--- src/rtl/multicycle_controller_pkg.sv ---
// Shared types and encodings for the multi-cycle control FSM and its ALU decoder.
// Opcode, ALU operation and datapath mux-select values live here so both files agree.
package multicycle_controller_pkg;

    typedef enum logic [3:0] {
        S_FETCH    = 4'd0,
        S_DECODE   = 4'd1,
        S_MEMADR   = 4'd2,
        S_MEMREAD  = 4'd3,
        S_MEMWB    = 4'd4,
        S_MEMWRITE = 4'd5,
        S_EXECUTER = 4'd6,
        S_EXECUTEI = 4'd7,
        S_ALUWB    = 4'd8,
        S_BEQ      = 4'd9,
        S_JAL      = 4'd10,
        S_ERROR    = 4'd11
    } state_e;

    localparam logic [6:0] OP_LW  = 7'b0000011;
    localparam logic [6:0] OP_SW  = 7'b0100011;
    localparam logic [6:0] OP_R   = 7'b0110011;
    localparam logic [6:0] OP_I   = 7'b0010011;
    localparam logic [6:0] OP_BEQ = 7'b1100011;
    localparam logic [6:0] OP_JAL = 7'b1101111;

    localparam logic [3:0] ALU_AND = 4'b0000;
    localparam logic [3:0] ALU_OR  = 4'b0001;
    localparam logic [3:0] ALU_ADD = 4'b0010;
    localparam logic [3:0] ALU_SUB = 4'b0110;
    localparam logic [3:0] ALU_SLT = 4'b0111;

    localparam logic [1:0] RES_ALUOUT = 2'b00;
    localparam logic [1:0] RES_RDATA  = 2'b01;
    localparam logic [1:0] RES_ALU    = 2'b10;

    localparam logic [1:0] SRCA_PC    = 2'b00;
    localparam logic [1:0] SRCA_OLDPC = 2'b01;
    localparam logic [1:0] SRCA_RS1   = 2'b10;

    localparam logic [1:0] SRCB_RS2   = 2'b00;
    localparam logic [1:0] SRCB_IMM   = 2'b01;
    localparam logic [1:0] SRCB_FOUR  = 2'b10;

    localparam logic [1:0] IMM_I = 2'b00;
    localparam logic [1:0] IMM_S = 2'b01;
    localparam logic [1:0] IMM_B = 2'b10;
    localparam logic [1:0] IMM_J = 2'b11;

endpackage

--- src/rtl/multicycle_controller_alu_decoder.sv ---
// ALU operation decode from op/funct3/funct7b5; purely combinational, zero latency.
// illegal_funct flags an unsupported funct3 for ALU ops or a non-beq branch.
module alu_decoder
    import multicycle_controller_pkg::*;
(
    input  logic [6:0] op,
    input  logic [2:0] funct3,
    input  logic       funct7b5,
    output logic [3:0] alucontrol,
    output logic       illegal_funct
);

    always_comb begin
        alucontrol    = ALU_ADD;
        illegal_funct = 1'b0;
        case (op)
            OP_R, OP_I: begin
                case (funct3)
                    3'b000: alucontrol = (op == OP_R && funct7b5) ? ALU_SUB : ALU_ADD;
                    3'b010: alucontrol = ALU_SLT;
                    3'b110: alucontrol = ALU_OR;
                    3'b111: alucontrol = ALU_AND;
                    default: illegal_funct = 1'b1;
                endcase
            end
            OP_BEQ: begin
                alucontrol    = ALU_SUB;
                illegal_funct = (funct3 != 3'b000);
            end
            default: begin
                alucontrol    = ALU_ADD;
                illegal_funct = 1'b0;
            end
        endcase
    end

endmodule

--- src/rtl/multicycle_controller.sv ---
// Multi-cycle control FSM: fetch/decode/execute/memory/writeback, one state per cycle.
// Stalls in FETCH/MEMREAD/MEMWRITE until mem_ready; counts retired instructions.
module multicycle_controller
    import multicycle_controller_pkg::*;
#(
    parameter int CNT_W = 32
) (
    input  logic             clk,
    input  logic             rst_n,
    input  logic [6:0]       op,
    input  logic [2:0]       funct3,
    input  logic             funct7b5,
    input  logic             zero,
    input  logic             mem_ready,
    output logic             pc_write,
    output logic             adr_src,
    output logic             mem_write,
    output logic             ir_write,
    output logic [1:0]       result_src,
    output logic [1:0]       alu_src_a,
    output logic [1:0]       alu_src_b,
    output logic [1:0]       imm_src,
    output logic             reg_write,
    output logic [3:0]       alucontrol,
    output logic             illegal,
    output logic [CNT_W-1:0] instret
);

    state_e            state_q, state_d;
    logic [CNT_W-1:0]  instret_q, instret_d;
    logic              illegal_q, illegal_d;

    logic [3:0]        dec_alucontrol;
    logic              dec_illegal_funct;
    logic              pc_write_c, ir_write_c, mem_write_c, reg_write_c;
    logic              retire;

    alu_decoder u_alu_decoder (
        .op            (op),
        .funct3        (funct3),
        .funct7b5      (funct7b5),
        .alucontrol    (dec_alucontrol),
        .illegal_funct (dec_illegal_funct)
    );

    always_ff @(posedge clk or negedge rst_n) begin
        if (!rst_n) begin
            state_q   <= S_FETCH;
            instret_q <= '0;
            illegal_q <= 1'b0;
        end else begin
            state_q   <= state_d;
            instret_q <= instret_d;
            illegal_q <= illegal_d;
        end
    end

    always_comb begin
        state_d = state_q;
        case (state_q)
            S_FETCH:    if (mem_ready) state_d = S_DECODE;
            S_DECODE: begin
                if (dec_illegal_funct) begin
                    state_d = S_ERROR;
                end else begin
                    case (op)
                        OP_LW, OP_SW: state_d = S_MEMADR;
                        OP_R:         state_d = S_EXECUTER;
                        OP_I:         state_d = S_EXECUTEI;
                        OP_BEQ:       state_d = S_BEQ;
                        OP_JAL:       state_d = S_JAL;
                        default:      state_d = S_ERROR;
                    endcase
                end
            end
            S_MEMADR:   state_d = (op == OP_LW) ? S_MEMREAD : S_MEMWRITE;
            S_MEMREAD:  if (mem_ready) state_d = S_MEMWB;
            S_MEMWB:    state_d = S_FETCH;
            S_MEMWRITE: if (mem_ready) state_d = S_FETCH;
            S_EXECUTER: state_d = S_ALUWB;
            S_EXECUTEI: state_d = S_ALUWB;
            S_ALUWB:    state_d = S_FETCH;
            S_BEQ:      state_d = S_FETCH;
            S_JAL:      state_d = S_ALUWB;
            S_ERROR:    state_d = S_ERROR;
            default:    state_d = S_FETCH;
        endcase
    end

    // JAL is not listed here: it retires on its way through ALUWB.
    assign retire = (state_d == S_FETCH) &&
                    (state_q == S_MEMWB || state_q == S_MEMWRITE ||
                     state_q == S_ALUWB || state_q == S_BEQ);

    assign instret_d = retire ? instret_q + {{(CNT_W-1){1'b0}}, 1'b1} : instret_q;
    assign illegal_d = illegal_q | (state_d == S_ERROR);

    always_comb begin
        pc_write_c  = 1'b0;
        ir_write_c  = 1'b0;
        mem_write_c = 1'b0;
        reg_write_c = 1'b0;
        adr_src     = 1'b0;
        result_src  = RES_ALUOUT;
        alu_src_a   = SRCA_PC;
        alu_src_b   = SRCB_RS2;
        alucontrol  = ALU_AND;
        case (state_q)
            S_FETCH: begin
                alu_src_a  = SRCA_PC;
                alu_src_b  = SRCB_FOUR;
                alucontrol = ALU_ADD;
                result_src = RES_ALU;
                pc_write_c = mem_ready;
                ir_write_c = mem_ready;
            end
            S_DECODE: begin
                alu_src_a  = SRCA_OLDPC;
                alu_src_b  = SRCB_IMM;
                alucontrol = ALU_ADD;
            end
            S_MEMADR: begin
                alu_src_a  = SRCA_RS1;
                alu_src_b  = SRCB_IMM;
                alucontrol = ALU_ADD;
            end
            S_MEMREAD: adr_src = 1'b1;
            S_MEMWB: begin
                result_src  = RES_RDATA;
                reg_write_c = 1'b1;
            end
            S_MEMWRITE: begin
                adr_src     = 1'b1;
                mem_write_c = 1'b1;
            end
            S_EXECUTER: begin
                alu_src_a  = SRCA_RS1;
                alu_src_b  = SRCB_RS2;
                alucontrol = dec_alucontrol;
            end
            S_EXECUTEI: begin
                alu_src_a  = SRCA_RS1;
                alu_src_b  = SRCB_IMM;
                alucontrol = dec_alucontrol;
            end
            S_ALUWB: begin
                result_src  = RES_ALUOUT;
                reg_write_c = 1'b1;
            end
            S_BEQ: begin
                alu_src_a  = SRCA_RS1;
                alu_src_b  = SRCB_RS2;
                alucontrol = ALU_SUB;
                result_src = RES_ALUOUT;
                pc_write_c = zero;
            end
            S_JAL: begin
                alu_src_a  = SRCA_OLDPC;
                alu_src_b  = SRCB_FOUR;
                alucontrol = ALU_ADD;
                result_src = RES_ALUOUT;
                pc_write_c = 1'b1;
            end
            default: begin
                pc_write_c = 1'b0;
            end
        endcase
    end

    always_comb begin
        case (op)
            OP_LW, OP_I: imm_src = IMM_I;
            OP_SW:       imm_src = IMM_S;
            OP_BEQ:      imm_src = IMM_B;
            OP_JAL:      imm_src = IMM_J;
            default:     imm_src = IMM_I;
        endcase
    end

    // Reset gates the strobes directly so no enable can glitch while rst_n is low.
    assign pc_write  = rst_n & pc_write_c;
    assign ir_write  = rst_n & ir_write_c;
    assign mem_write = rst_n & mem_write_c;
    assign reg_write = rst_n & reg_write_c;

    assign illegal = illegal_q;
    assign instret = instret_q;

endmodule

--- config.mk ---
export PLATFORM = asap7
export DESIGN_NAME = multicycle_controller
export DESIGN_NICKNAME = d
export VERILOG_FILES = /design/src/rtl/multicycle_controller_pkg.sv /design/src/rtl/multicycle_controller_alu_decoder.sv /design/src/rtl/multicycle_controller.sv
export SDC_FILE = /design/constraint.sdc
export NUM_CORES = 1
export LEC_CHECK = 0
export ABC_AREA = 1
export ABC_CLOCK_PERIOD_IN_PS = 553
export BUFFER_PORTS_ARGS = -buffer_cell BUFx4_ASAP7_75t_R
export CAP_MARGIN = 20
export CORE_MARGIN = 2.5
export CORE_UTILIZATION = 34
export CORNER = TC
export DETAILED_ROUTE_END_ITERATION = 10
export GPL_ROUTABILITY_DRIVEN = 0
export PLACE_DENSITY = 0.6
export SETUP_SLACK_MARGIN = 40.0
export SYNTH_ARGS = -nofsm -noshare
export SYNTH_HDL_FRONTEND = slang
export SYNTH_SLANG_ARGS = --single-unit
--- constraint.sdc ---
# times in ps, capacitances in fF
create_clock -name clk -period 553 [get_ports clk]
set_input_delay 165.9 -clock clk [delete_from_list [all_inputs] [get_ports clk]]
set_output_delay 165.9 -clock clk [all_outputs]
set_load 0.5 [all_outputs]
==> results.py, run 1 <==
metrics = {
    "grt": {
        "grt-ovfl-total": 0,
        "grt_usage_pct": 4.198,
        "grt_max_degree": 36,
        "grt_pass1_wl_um": 1450,
        "grt_pass1_vias": 2796,
    },
    "setup_path": {
        "max_stage_delay_ps": 32,
        "worst_ep_arrival_time_ps": 341,
        "path_cells": "BUFx4, INVx1, NOR2x1, AND3x4, INVx1, OA21x2, OR4x1, BUFx4",
        "cp_data_required_time_ps": 387,
        "path_class": "input pin to output pin",
        "cp_slowest_cell": "OR4x1",
        "crit_family": "simple AND/OR/NAND/NOR gates",
        "critPathCaptureType": "output pin",
        "critPathBufInv": 4,
        "worstSetupStartpointType": "input pin",
        "worstPathMaxFanout": 4,
    },
    "clock_tree": {
        "cts_buffers": 5,
        "cts.path.max_buffers": 2,
        "cts.htree.levels": 2,
        "clkTransAtPathRegs_ps": 24,
        "cts_sinks": 37,
        "clk_latency_ps": 56,
        "cts_tree": "done",
        "clk_root_buffer_cell": "BUFx4",
        "postCtsHoldBufs": 0,
    },
    "outcome": {
        "status": "finished, final reports clean",
    },
    "layout": {
        "fillers": 656,
        "antennaDiodeCount": 0,
        "final_nets": 454,
        "final_cell_area_sq_um": 53.48,
        "synthToLayoutAreaGrowth_pct": 26.44,
        "multi_input_area_sq_um": 24.96,
        "drive_gt1_share_pct": 31.59,
        "ff_latch_area_sq_um": 14.03,
    },
    "timing": {
        "fin_setup_tns_ps": 0,
        "setup_violations": 0,
        "max_freq_mhz": 1972,
        "timing.final.ws_setup_ps": 45.78,
        "finalCritPeriodShare_pct": 91.72,
        "relSlewSlack_pct": 63.52,
        "period_needed_ps": 507.2,
        "rsz0062_at_grt": "false",
        "skew_ps": 3.824,
        "tightest_slew_ps": 116.7,
        "maxSlewViolCount": 0,
        "hold_violations": 0,
        "hold_ws_ps": 55.11,
    },
    "placement": {
        "io_buffers": 63,
        "placed_cell_area_sq_um": 52.15,
        "hpwl_um": 755.6,
        "dpl_worst_slack_ps": 32.55,
    },
    "synth": {
        "synth_largest_area_cell": "DFFASRHQNx1",
        "synth_comb_area_leader": "simple AND/OR/NAND/NOR gates",
        "ys_seq_area_share_pct": 33.16,
        "ys_warn_count": 1,
        "synthAdderAreaFrac_pct": 0,
        "synth-compound-area-share_pct": 11.31,
        "synth_top_area_share_pct": 33.16,
        "synthCells": 334,
        "netlist_area_sq_um": 42.30,
        "synth.distinct_cells": 33,
        "ys_ff_latch": 37,
        "yosys.area_share.simple_pct": 36.85,
        "synth-xor-area-share_pct": 10.62,
        "yosys-top-cells-area": "DFFASRHQNx1, XOR2x2, NOR2x1",
        "synth.avg_cell_area_sq_um": 0.1266,
    },
    "detailed_routing": {
        "m2_length_um": 383,
        "drt-initial-drc-count": 54,
        "drtPass1Iterations": 2,
        "drt_wl_total_um": 916,
        "m4_length_um": 85,
        "drc": 0,
        "num_vias": 3026,
        "wl_per_cell_um": 1.762,
        "via_per_inst": 5.819,
        "antenna_left": 0,
        "wl_m3_um": 402,
    },
    "die": {
        "fp.dieH_um": 16.15,
        "core_sq_um": 119.6,
        "floorplan.initialDensity_pct": 35.38,
        "rows": 40,
        "top_level_ports": 65,
        "chipWidth_um": 16.15,
        "fp.dieArea_sq_um": 260.9,
    },
    "worst_hold_path": {
        "hold_class": "flip-flop to flip-flop",
    },
    "pwr": {
        "power.leakage_nw": 44.08,
        "peakVddDrop_uv": 3109,
        "p_per_area_mw_per_mm2": 7775,
        "p_total_w": 0.0004158,
    },
    "job": {
        "timing.max_cap.violations": 0,
    },
}
-- cells in the mapped netlist, drive strengths merged --
library cell   n
INV           58
NOR2          49
NAND2         38
DFFASRHQN     37
XOR2          28
AND3          23
AO21          23
AND2          15
OAI21         12
NAND3          9
OR3            9
NOR3           7
BUF            5
OA21           5
AND4           3
AOI21          3
OR4            3
OA211          2
AND5           1
AO22           1
OA22           1
TIEHI          1
TIELO          1
-- cell usage in the layout (no fill, tap or decap), drive strengths merged, types with 2 or more instances in the layout --
cell type  count
NOR3           7
OR3            9
TIEHI         37
OA211          2
INV           59
AND4           3
AO21          23
AND2          15
OR4            3
AND3          23
NAND2         38
DFFASRHQN     37
NOR2          49
OA21           5
XOR2          28
OAI21         12
BUF           74
AOI21          3
NAND3          9
-- flip-flops by register name, indices dropped and copies added (netlist names) --
register  cells
illegal       1
state_q       4
instret      32
-- timing repair --
action | CTS | global route
gates resized for setup | 1 | 0
setup buffers | 2 | 0
setup endpoints to repair | 1 | 0
-- where the power goes --
part	total [W]	switching [W]	internal, W
Clock	0.0000588	0.0000277	0.0000310
Combinational	0.000232	0.000111	0.000121
Sequential	0.000125	0.0000287	0.0000968
-- final cells by class --
type	count	share of cell area [%]
clock inverters	1	0.1908
tie cells	38	3.108
repair buffers	67	12.90
flip-flops and latches	37	26.23
multi-input cells	232	46.67
clock buffers	7	1.663
inverters	58	4.880
well taps	80	4.362
-- layer usage --
layer | vias to the layer above | part of all wire [%] | track usage [%]
M6 | 0 | 0 | 0
M4 | 36 | 9.3 | 2.047
M7 | - | 0 | 0
M3 | 130 | 44 | 7.420
M5 | 0 | 4.7 | 1.403
M1 | 1221 | - | -
M2 | 1639 | 42 | 9.729
-- cell families after synthesis --
kind of cell,Yosys count
AOI/OAI and AO/OA,47
xor gates and xnor gates,28
buffers and inverters,63
DFF,37
other,2
and+or+nand+nor,157
-- worst paths after layout --
| kind | end | from | slack [ps] | cells after the start |
|---|---|---|---|---|
| setup / recovery | alucontrol[1] | op[4] | 46 | 8 |
| hold / removal | illegal | illegal | 55 | 1 |
| setup reg to reg | instret[7] | state_q[1] | 169 | 10 |
| hold reg to reg | illegal | illegal | 55 | 1 |
| max in group asynchronous | instret[19] | rst_n | 365 | 2 |
| min in group asynchronous | instret[5] | rst_n | 105 | 1 |
-- metrics by stage --
stage | std cells | util, %
after global placement | 510 | 43.62
after detailed placement | 510 | 43.62
after global routing | 520 | 44.73
after floorplan | 370 | -
final | 520 | 44.73
after CTS | 520 | 44.73
Power figures use the tool's default switching activity.
==> inputs of run 2 (changes only) <==
--- a/config.mk
+++ b/config.mk
@@ -6,7 +6,6 @@
 export NUM_CORES = 1
 export LEC_CHECK = 0
 export ABC_AREA = 1
-export ABC_CLOCK_PERIOD_IN_PS = 553
 export BUFFER_PORTS_ARGS = -buffer_cell BUFx4_ASAP7_75t_R
 export CAP_MARGIN = 20
 export CORE_MARGIN = 2.5
==> constraint.sdc (replaced) <==
# times in ps, capacitances in fF
create_clock -name clk -period 640 [get_ports clk]
set_input_delay 192 -clock clk [delete_from_list [all_inputs] [get_ports clk]]
set_output_delay 192 -clock clk [all_outputs]
set_load 0.5 [all_outputs]
==> results.py, run 2 (synthesis results as in run 1) <==
metrics = {
    "outcome": {
        "status": "finished, final reports clean",
    },
    "layout": {
        "final_common_cell": "BUFx4",
        "largest_reg_flops": 32,
        "drive_gt1_share_pct": 31.12,
        "synthToLayoutAreaGrowth_pct": 25.33,
        "final_nets": 451,
        "mostFrequentLayoutCells": "BUFx4, INVx1, NOR2x1, DFFASRHQNx1, TIEHIx1",
        "antennaDiodeCount": 0,
    },
    "die": {
        "fp.dieArea_sq_um": 260.9,
        "chipWidth_um": 16.15,
        "floorplan.initialDensity_pct": 35.38,
        "rows": 40,
        "fp.dieH_um": 16.15,
        "core_sq_um": 119.6,
        "top_level_ports": 65,
    },
    "clock_tree": {
        "cts_tree": "done",
        "cts.path.max_buffers": 2,
        "cts_sinks": 37,
        "cts.htree.levels": 2,
        "cts_buffers": 5,
        "cts_setup_buffers": 0,
        "clkTransAtPathRegs_ps": 24,
        "postCtsHoldBufs": 0,
        "cts_resized": 0,
        "clk_latency_ps": 56,
        "clk_root_buffer_cell": "BUFx4",
    },
    "timing": {
        "setup_violations": 0,
        "max_freq_mhz": 1749,
        "rsz0062_at_grt": "false",
        "finalCritPeriodShare_pct": 89.36,
        "skew_ps": 3.724,
        "period_needed_ps": 571.9,
        "hold_violations": 0,
        "fin_setup_tns_ps": 0,
        "timing.final.ws_setup_ps": 68.12,
        "maxSlewViolCount": 0,
        "tightest_slew_ps": 100.9,
        "relSlewSlack_pct": 68.48,
    },
    "grt": {
        "use_m2_pct": 9.628,
        "grt-ovfl-total": 0,
        "grt_pass1_vias": 2769,
        "use_m3_pct": 6.935,
        "grt_use_m4_pct": 2.136,
        "grt_max_degree": 42,
        "grt_pass1_wl_um": 1409,
        "grt_usage_pct": 4.063,
        "grt.busiest_layer": "M2",
    },
    "setup_path": {
        "critPathCaptureType": "output pin",
        "worstPathMaxFanout": 5,
        "cp_data_required_time_ps": 448,
        "path_class": "input pin to output pin",
        "worstSetupStartpointType": "input pin",
        "reg2reg_slack_ps": 243,
        "worst_ep_arrival_time_ps": 380,
    },
    "placement": {
        "dpl_worst_slack_ps": 67.95,
        "hpwl_um": 726.7,
        "io_buffers": 63,
    },
    "worst_hold_path": {
        "hold_class": "flip-flop to flip-flop",
    },
    "pwr": {
        "peakVddDrop_uv": 2738,
        "power.leakage_nw": 43.18,
        "p_per_area_mw_per_mm2": 6772,
    },
    "detailed_routing": {
        "antenna_left": 0,
        "wl_per_cell_um": 1.716,
        "drt_wl_total_um": 887,
        "drtPass1Iterations": 2,
        "drt-initial-drc-count": 88,
        "via_per_inst": 5.716,
        "num_vias": 2955,
        "drc": 0,
    },
    "job": {
        "timing.max_cap.violations": 0,
    },
}
run 2: power breakdown:
group / switching (W) / internal (W) / total [W]
Clock: 0.0000242 / 0.0000279 / 0.0000521
Combinational: 0.0000954 / 0.000103 / 0.000199
Sequential: 0.0000247 / 0.0000836 / 0.000108
run 2: path summary, 6_finish.rpt:
| path | cells past startpoint | startpoint | endpoint |
|---|---|---|---|
| min reg2reg | 1 | illegal | illegal |
| min in group asynchronous | 1 | rst_n | instret[22] |
| min | 1 | illegal | illegal |
| max reg2reg | 10 | state_q[1] | instret[7] |
| max in group asynchronous | 1 | rst_n | instret[6] |
| max | 8 | op[4] | alucontrol[1] |
run 2: worst max-delay path, stage by stage:
cell	delay, ps
BUFx4	19
INVx1	16
NOR2x1	17
AND3x2	41
INVx1	11
OA21x2	24
OR4x1	32
BUFx4	26
run 2: through the flow:
| step | power (W) | area (sq um) | hold WS (ps) | std cells | utilization, % |
|---|---|---|---|---|---|
| global route | 0.0003780 | 53.01 | 58.70 | 517 | 44.34 |
| global placement | 0.0003115 | 52.01 | 55.42 | 509 | 43.50 |
| floorplan | 0.0002541 | 43.87 | 53.59 | 370 | - |
| CTS | 0.0003651 | 53.01 | 55.89 | 517 | 44.34 |
| detailed placement | 0.0003129 | 52.01 | 56.43 | 509 | 43.50 |
| finish | 0.0003590 | 53.01 | 54.96 | 517 | 44.34 |
run 2: layer usage:
layer  share of wire, %  routed length (um)
M7                    0                   0
M6                    0                   0
M5                  4.2                  37
M4                  9.6                  85
M3                   43                 381
M2                   43                 383
run 2: layout make-up:
type | instances | area, sq um
repair buffers | 64 | 6.517
multi-input cells | 232 | 24.86
flip-flops and latches | 37 | 14.03
tie cells | 38 | 1.662
clock buffers | 7 | 0.9185
fillers | 662 | 66.54
well taps | 80 | 2.333
inverters | 58 | 2.610
clock inverters | 1 | 0.08748
==> inputs of run 3 (changes only) <==
--- a/config.mk
+++ b/config.mk
@@ -11,10 +11,13 @@
 export CORE_MARGIN = 2.5
 export CORE_UTILIZATION = 34
 export CORNER = TC
+export CTS_BUF_LIST = BUFx4_ASAP7_75t_R
 export DETAILED_ROUTE_END_ITERATION = 10
 export GPL_ROUTABILITY_DRIVEN = 0
 export PLACE_DENSITY = 0.6
 export SETUP_SLACK_MARGIN = 40.0
 export SYNTH_ARGS = -nofsm -noshare
 export SYNTH_HDL_FRONTEND = slang
+export SYNTH_HIERARCHICAL = 1
+export SYNTH_MINIMUM_KEEP_SIZE = 0
 export SYNTH_SLANG_ARGS = --single-unit
==> results.py, run 3 <==
metrics = {
    "detailed_routing": {
        "wl_m3_um": 493,
        "drc": 0,
        "drt-initial-drc-count": 81,
        "drt_wl_total_um": 954,
        "antenna_left": 0,
        "via_per_inst": 5.824,
        "m2_length_um": 333,
        "num_vias": 3116,
        "drtPass1Iterations": 2,
        "wl_per_cell_um": 1.783,
        "m4_length_um": 82,
    },
    "timing": {
        "fin_setup_tns_ps": 0,
        "tightest_slew_ps": 133.9,
        "skew_ps": 3.036,
        "setup_violations": 0,
        "relSlewSlack_pct": 58.14,
        "maxSlewViolCount": 0,
        "max_freq_mhz": 1832,
        "timing.final.ws_setup_ps": 94.19,
        "period_needed_ps": 545.8,
        "rsz0062_at_grt": "false",
        "hold_violations": 0,
        "finalCritPeriodShare_pct": 85.28,
        "hold_ws_ps": 55.44,
    },
    "synth": {
        "ys_warn_count": 33,
        "netlist_area_sq_um": 45.20,
        "synth_top_area_share_pct": 31.03,
        "ys.flop_type": "DFFASRHQNx1",
        "synth_largest_area_cell": "DFFASRHQNx1",
        "async_flop_share_pct": 100.0,
        "synthCells": 353,
        "synth.distinct_cells": 34,
        "synthTopCellsByCount": "INVx1, NAND2x1, DFFASRHQNx1, NOR2x1, AND3x1",
        "synth.avg_cell_area_sq_um": 0.1280,
        "yosys-top-cells-area": "DFFASRHQNx1, NAND2x1, NOR2x1",
        "ys_ff_latch": 37,
        "synth_most_common_cell": "INVx1",
        "ys_seq_area_share_pct": 31.03,
    },
    "pwr": {
        "p_per_area_mw_per_mm2": 5870,
        "peakVddDrop_uv": 2030,
        "power.leakage_nw": 46.36,
    },
    "clock_tree": {
        "cts_sinks": 37,
        "cts.htree.levels": 2,
        "clk_latency_ps": 56,
        "clkTransAtPathRegs_ps": 22,
        "cts_tree": "done",
        "postCtsHoldBufs": 0,
        "cts_buffers": 5,
        "clk_root_buffer_cell": "BUFx4",
        "cts.path.max_buffers": 2,
        "cts_resized": 0,
        "cts_setup_buffers": 0,
    },
    "grt": {
        "grt_usage_pct": 4.342,
        "grt_pass1_wl_um": 1516,
        "grt-ovfl-total": 0,
        "grt_pass1_vias": 3003,
        "grt_max_degree": 42,
    },
    "setup_path": {
        "path_class": "input pin to output pin",
        "reg2reg_slack_ps": 299,
        "critPathBufInv": 3,
        "worstPathMaxFanout": 4,
        "max_stage_delay_ps": 37,
        "cp_data_required_time_ps": 448,
        "regToRegStartpoint": "state_q[1]",
        "path_cells": "BUFx4, INVx2, NAND2x2, NOR3x1, NAND3x1, AO21x1, OR4x1, BUFx4",
        "critPathCaptureType": "output pin",
        "worstSetupStartpointType": "input pin",
        "cp_slowest_cell": "OR4x1",
        "path_common_cell": "BUFx4",
        "ff2ff_path_depth": 10,
        "r2r_end": "instret[9]",
        "worst_ep_arrival_time_ps": 354,
        "crit_family": "simple AND/OR/NAND/NOR gates",
    },
    "outcome": {
        "status": "finished, final reports clean",
    },
    "layout": {
        "antennaDiodeCount": 0,
        "drive_gt1_share_pct": 29.36,
        "final_nets": 468,
        "synthToLayoutAreaGrowth_pct": 22.61,
        "final_cell_area_sq_um": 55.42,
        "fin_util_pct": 43.73,
        "largest_reg_flops": 32,
        "final_common_cell": "BUFx4",
        "mostFrequentLayoutCells": "BUFx4, INVx1, NAND2x1",
    },
    "die": {
        "chipWidth_um": 16.53,
        "floorplan.initialDensity_pct": 35.67,
        "fp.dieH_um": 16.53,
        "core_sq_um": 126.7,
        "rows": 41,
        "top_level_ports": 65,
        "fp.dieArea_sq_um": 273.2,
    },
    "worst_hold_path": {
        "min-delay-start": "illegal",
        "min_to": "illegal",
        "worstHoldPathCells": 1,
        "hold_class": "flip-flop to flip-flop",
    },
    "placement": {
        "dpl_worst_slack_ps": 92.53,
        "placed_cell_area_sq_um": 54.75,
        "io_buffers": 63,
        "hpwl_um": 785.4,
    },
    "job": {
        "timing.max_cap.violations": 0,
    },
}
-- run 3: cell count changes after synthesis, moves of 6 or more --
cell	change
XOR2x2	-13
NAND2x1	+7
NOR2x1	-9
XOR2x1	+8
OR3x1	-6
INVx2	+6
AOI21x1	+6
NAND2x2	+9
-- run 3: per-layer routing --
metal  up-vias  share of wire (%)  track usage (%)
M5           0                4.7            1.341
M7           -                  0                0
M4          49                8.6            1.653
M1        1239                  -                -
M6           0                  0                0
M2        1677                 35            8.480
M3         151                 52            9.501
-- run 3: final cells by class --
cell class / instances / area [sq um]
repair buffers: 64 / 6.576
clock buffers: 6 / 0.6124
fillers: 681 / 71.31
multi-input cells: 239 / 26.97
flip-flops and latches: 37 / 14.03
tie cells: 38 / 1.662
inverters: 68 / 3.120
well taps: 82 / 2.391
clock inverters: 1 / 0.05832
-- run 3: cells by family (layout without fill, tap and decap cells) --
kind of cell | count (synthesis) | in the layout | share of synthesized area [%]
buffers and inverters | 75 | 139 | 9.097
flip-flops | 37 | 37 | 31.03
AO/OA/AOI/OAI | 46 | 46 | 10.77
AND/OR/NAND/NOR | 170 | 170 | 40.48
other | 2 | 38 | 0.1935
XOR/XNOR | 23 | 23 | 8.419
-- run 3: through the flow --
stage / cells / power [W]
after CTS: 535 / 0.0003307
after global routing: 535 / 0.0003413
after detailed placement: 528 / 0.0002904
after floorplan: 389 / 0.0002432
after global placement: 528 / 0.0002897
final: 535 / 0.0003253
-- run 3: how the worst max path moves through the flow --
stage	from	endpoint	slack [ps]	cells past startpoint
after floorplan	op[1]	imm_src[0]	154	5
after global placement	op[3]	alucontrol[1]	94	8
after detailed placement	op[1]	imm_src[0]	93	7
after CTS	op[1]	imm_src[0]	92	7
after global routing	op[1]	imm_src[0]	87	7
final	op[6]	alucontrol[1]	94	8
-- run 3: report_power, final --
group	switching [W]	internal (W)	total (W)	leakage, nW
Sequential	0.0000216	0.0000781	0.0000997	6.51
Clock	0.0000225	0.0000173	0.0000398	0.767
Combinational	0.0000981	0.0000876	0.000186	39.1
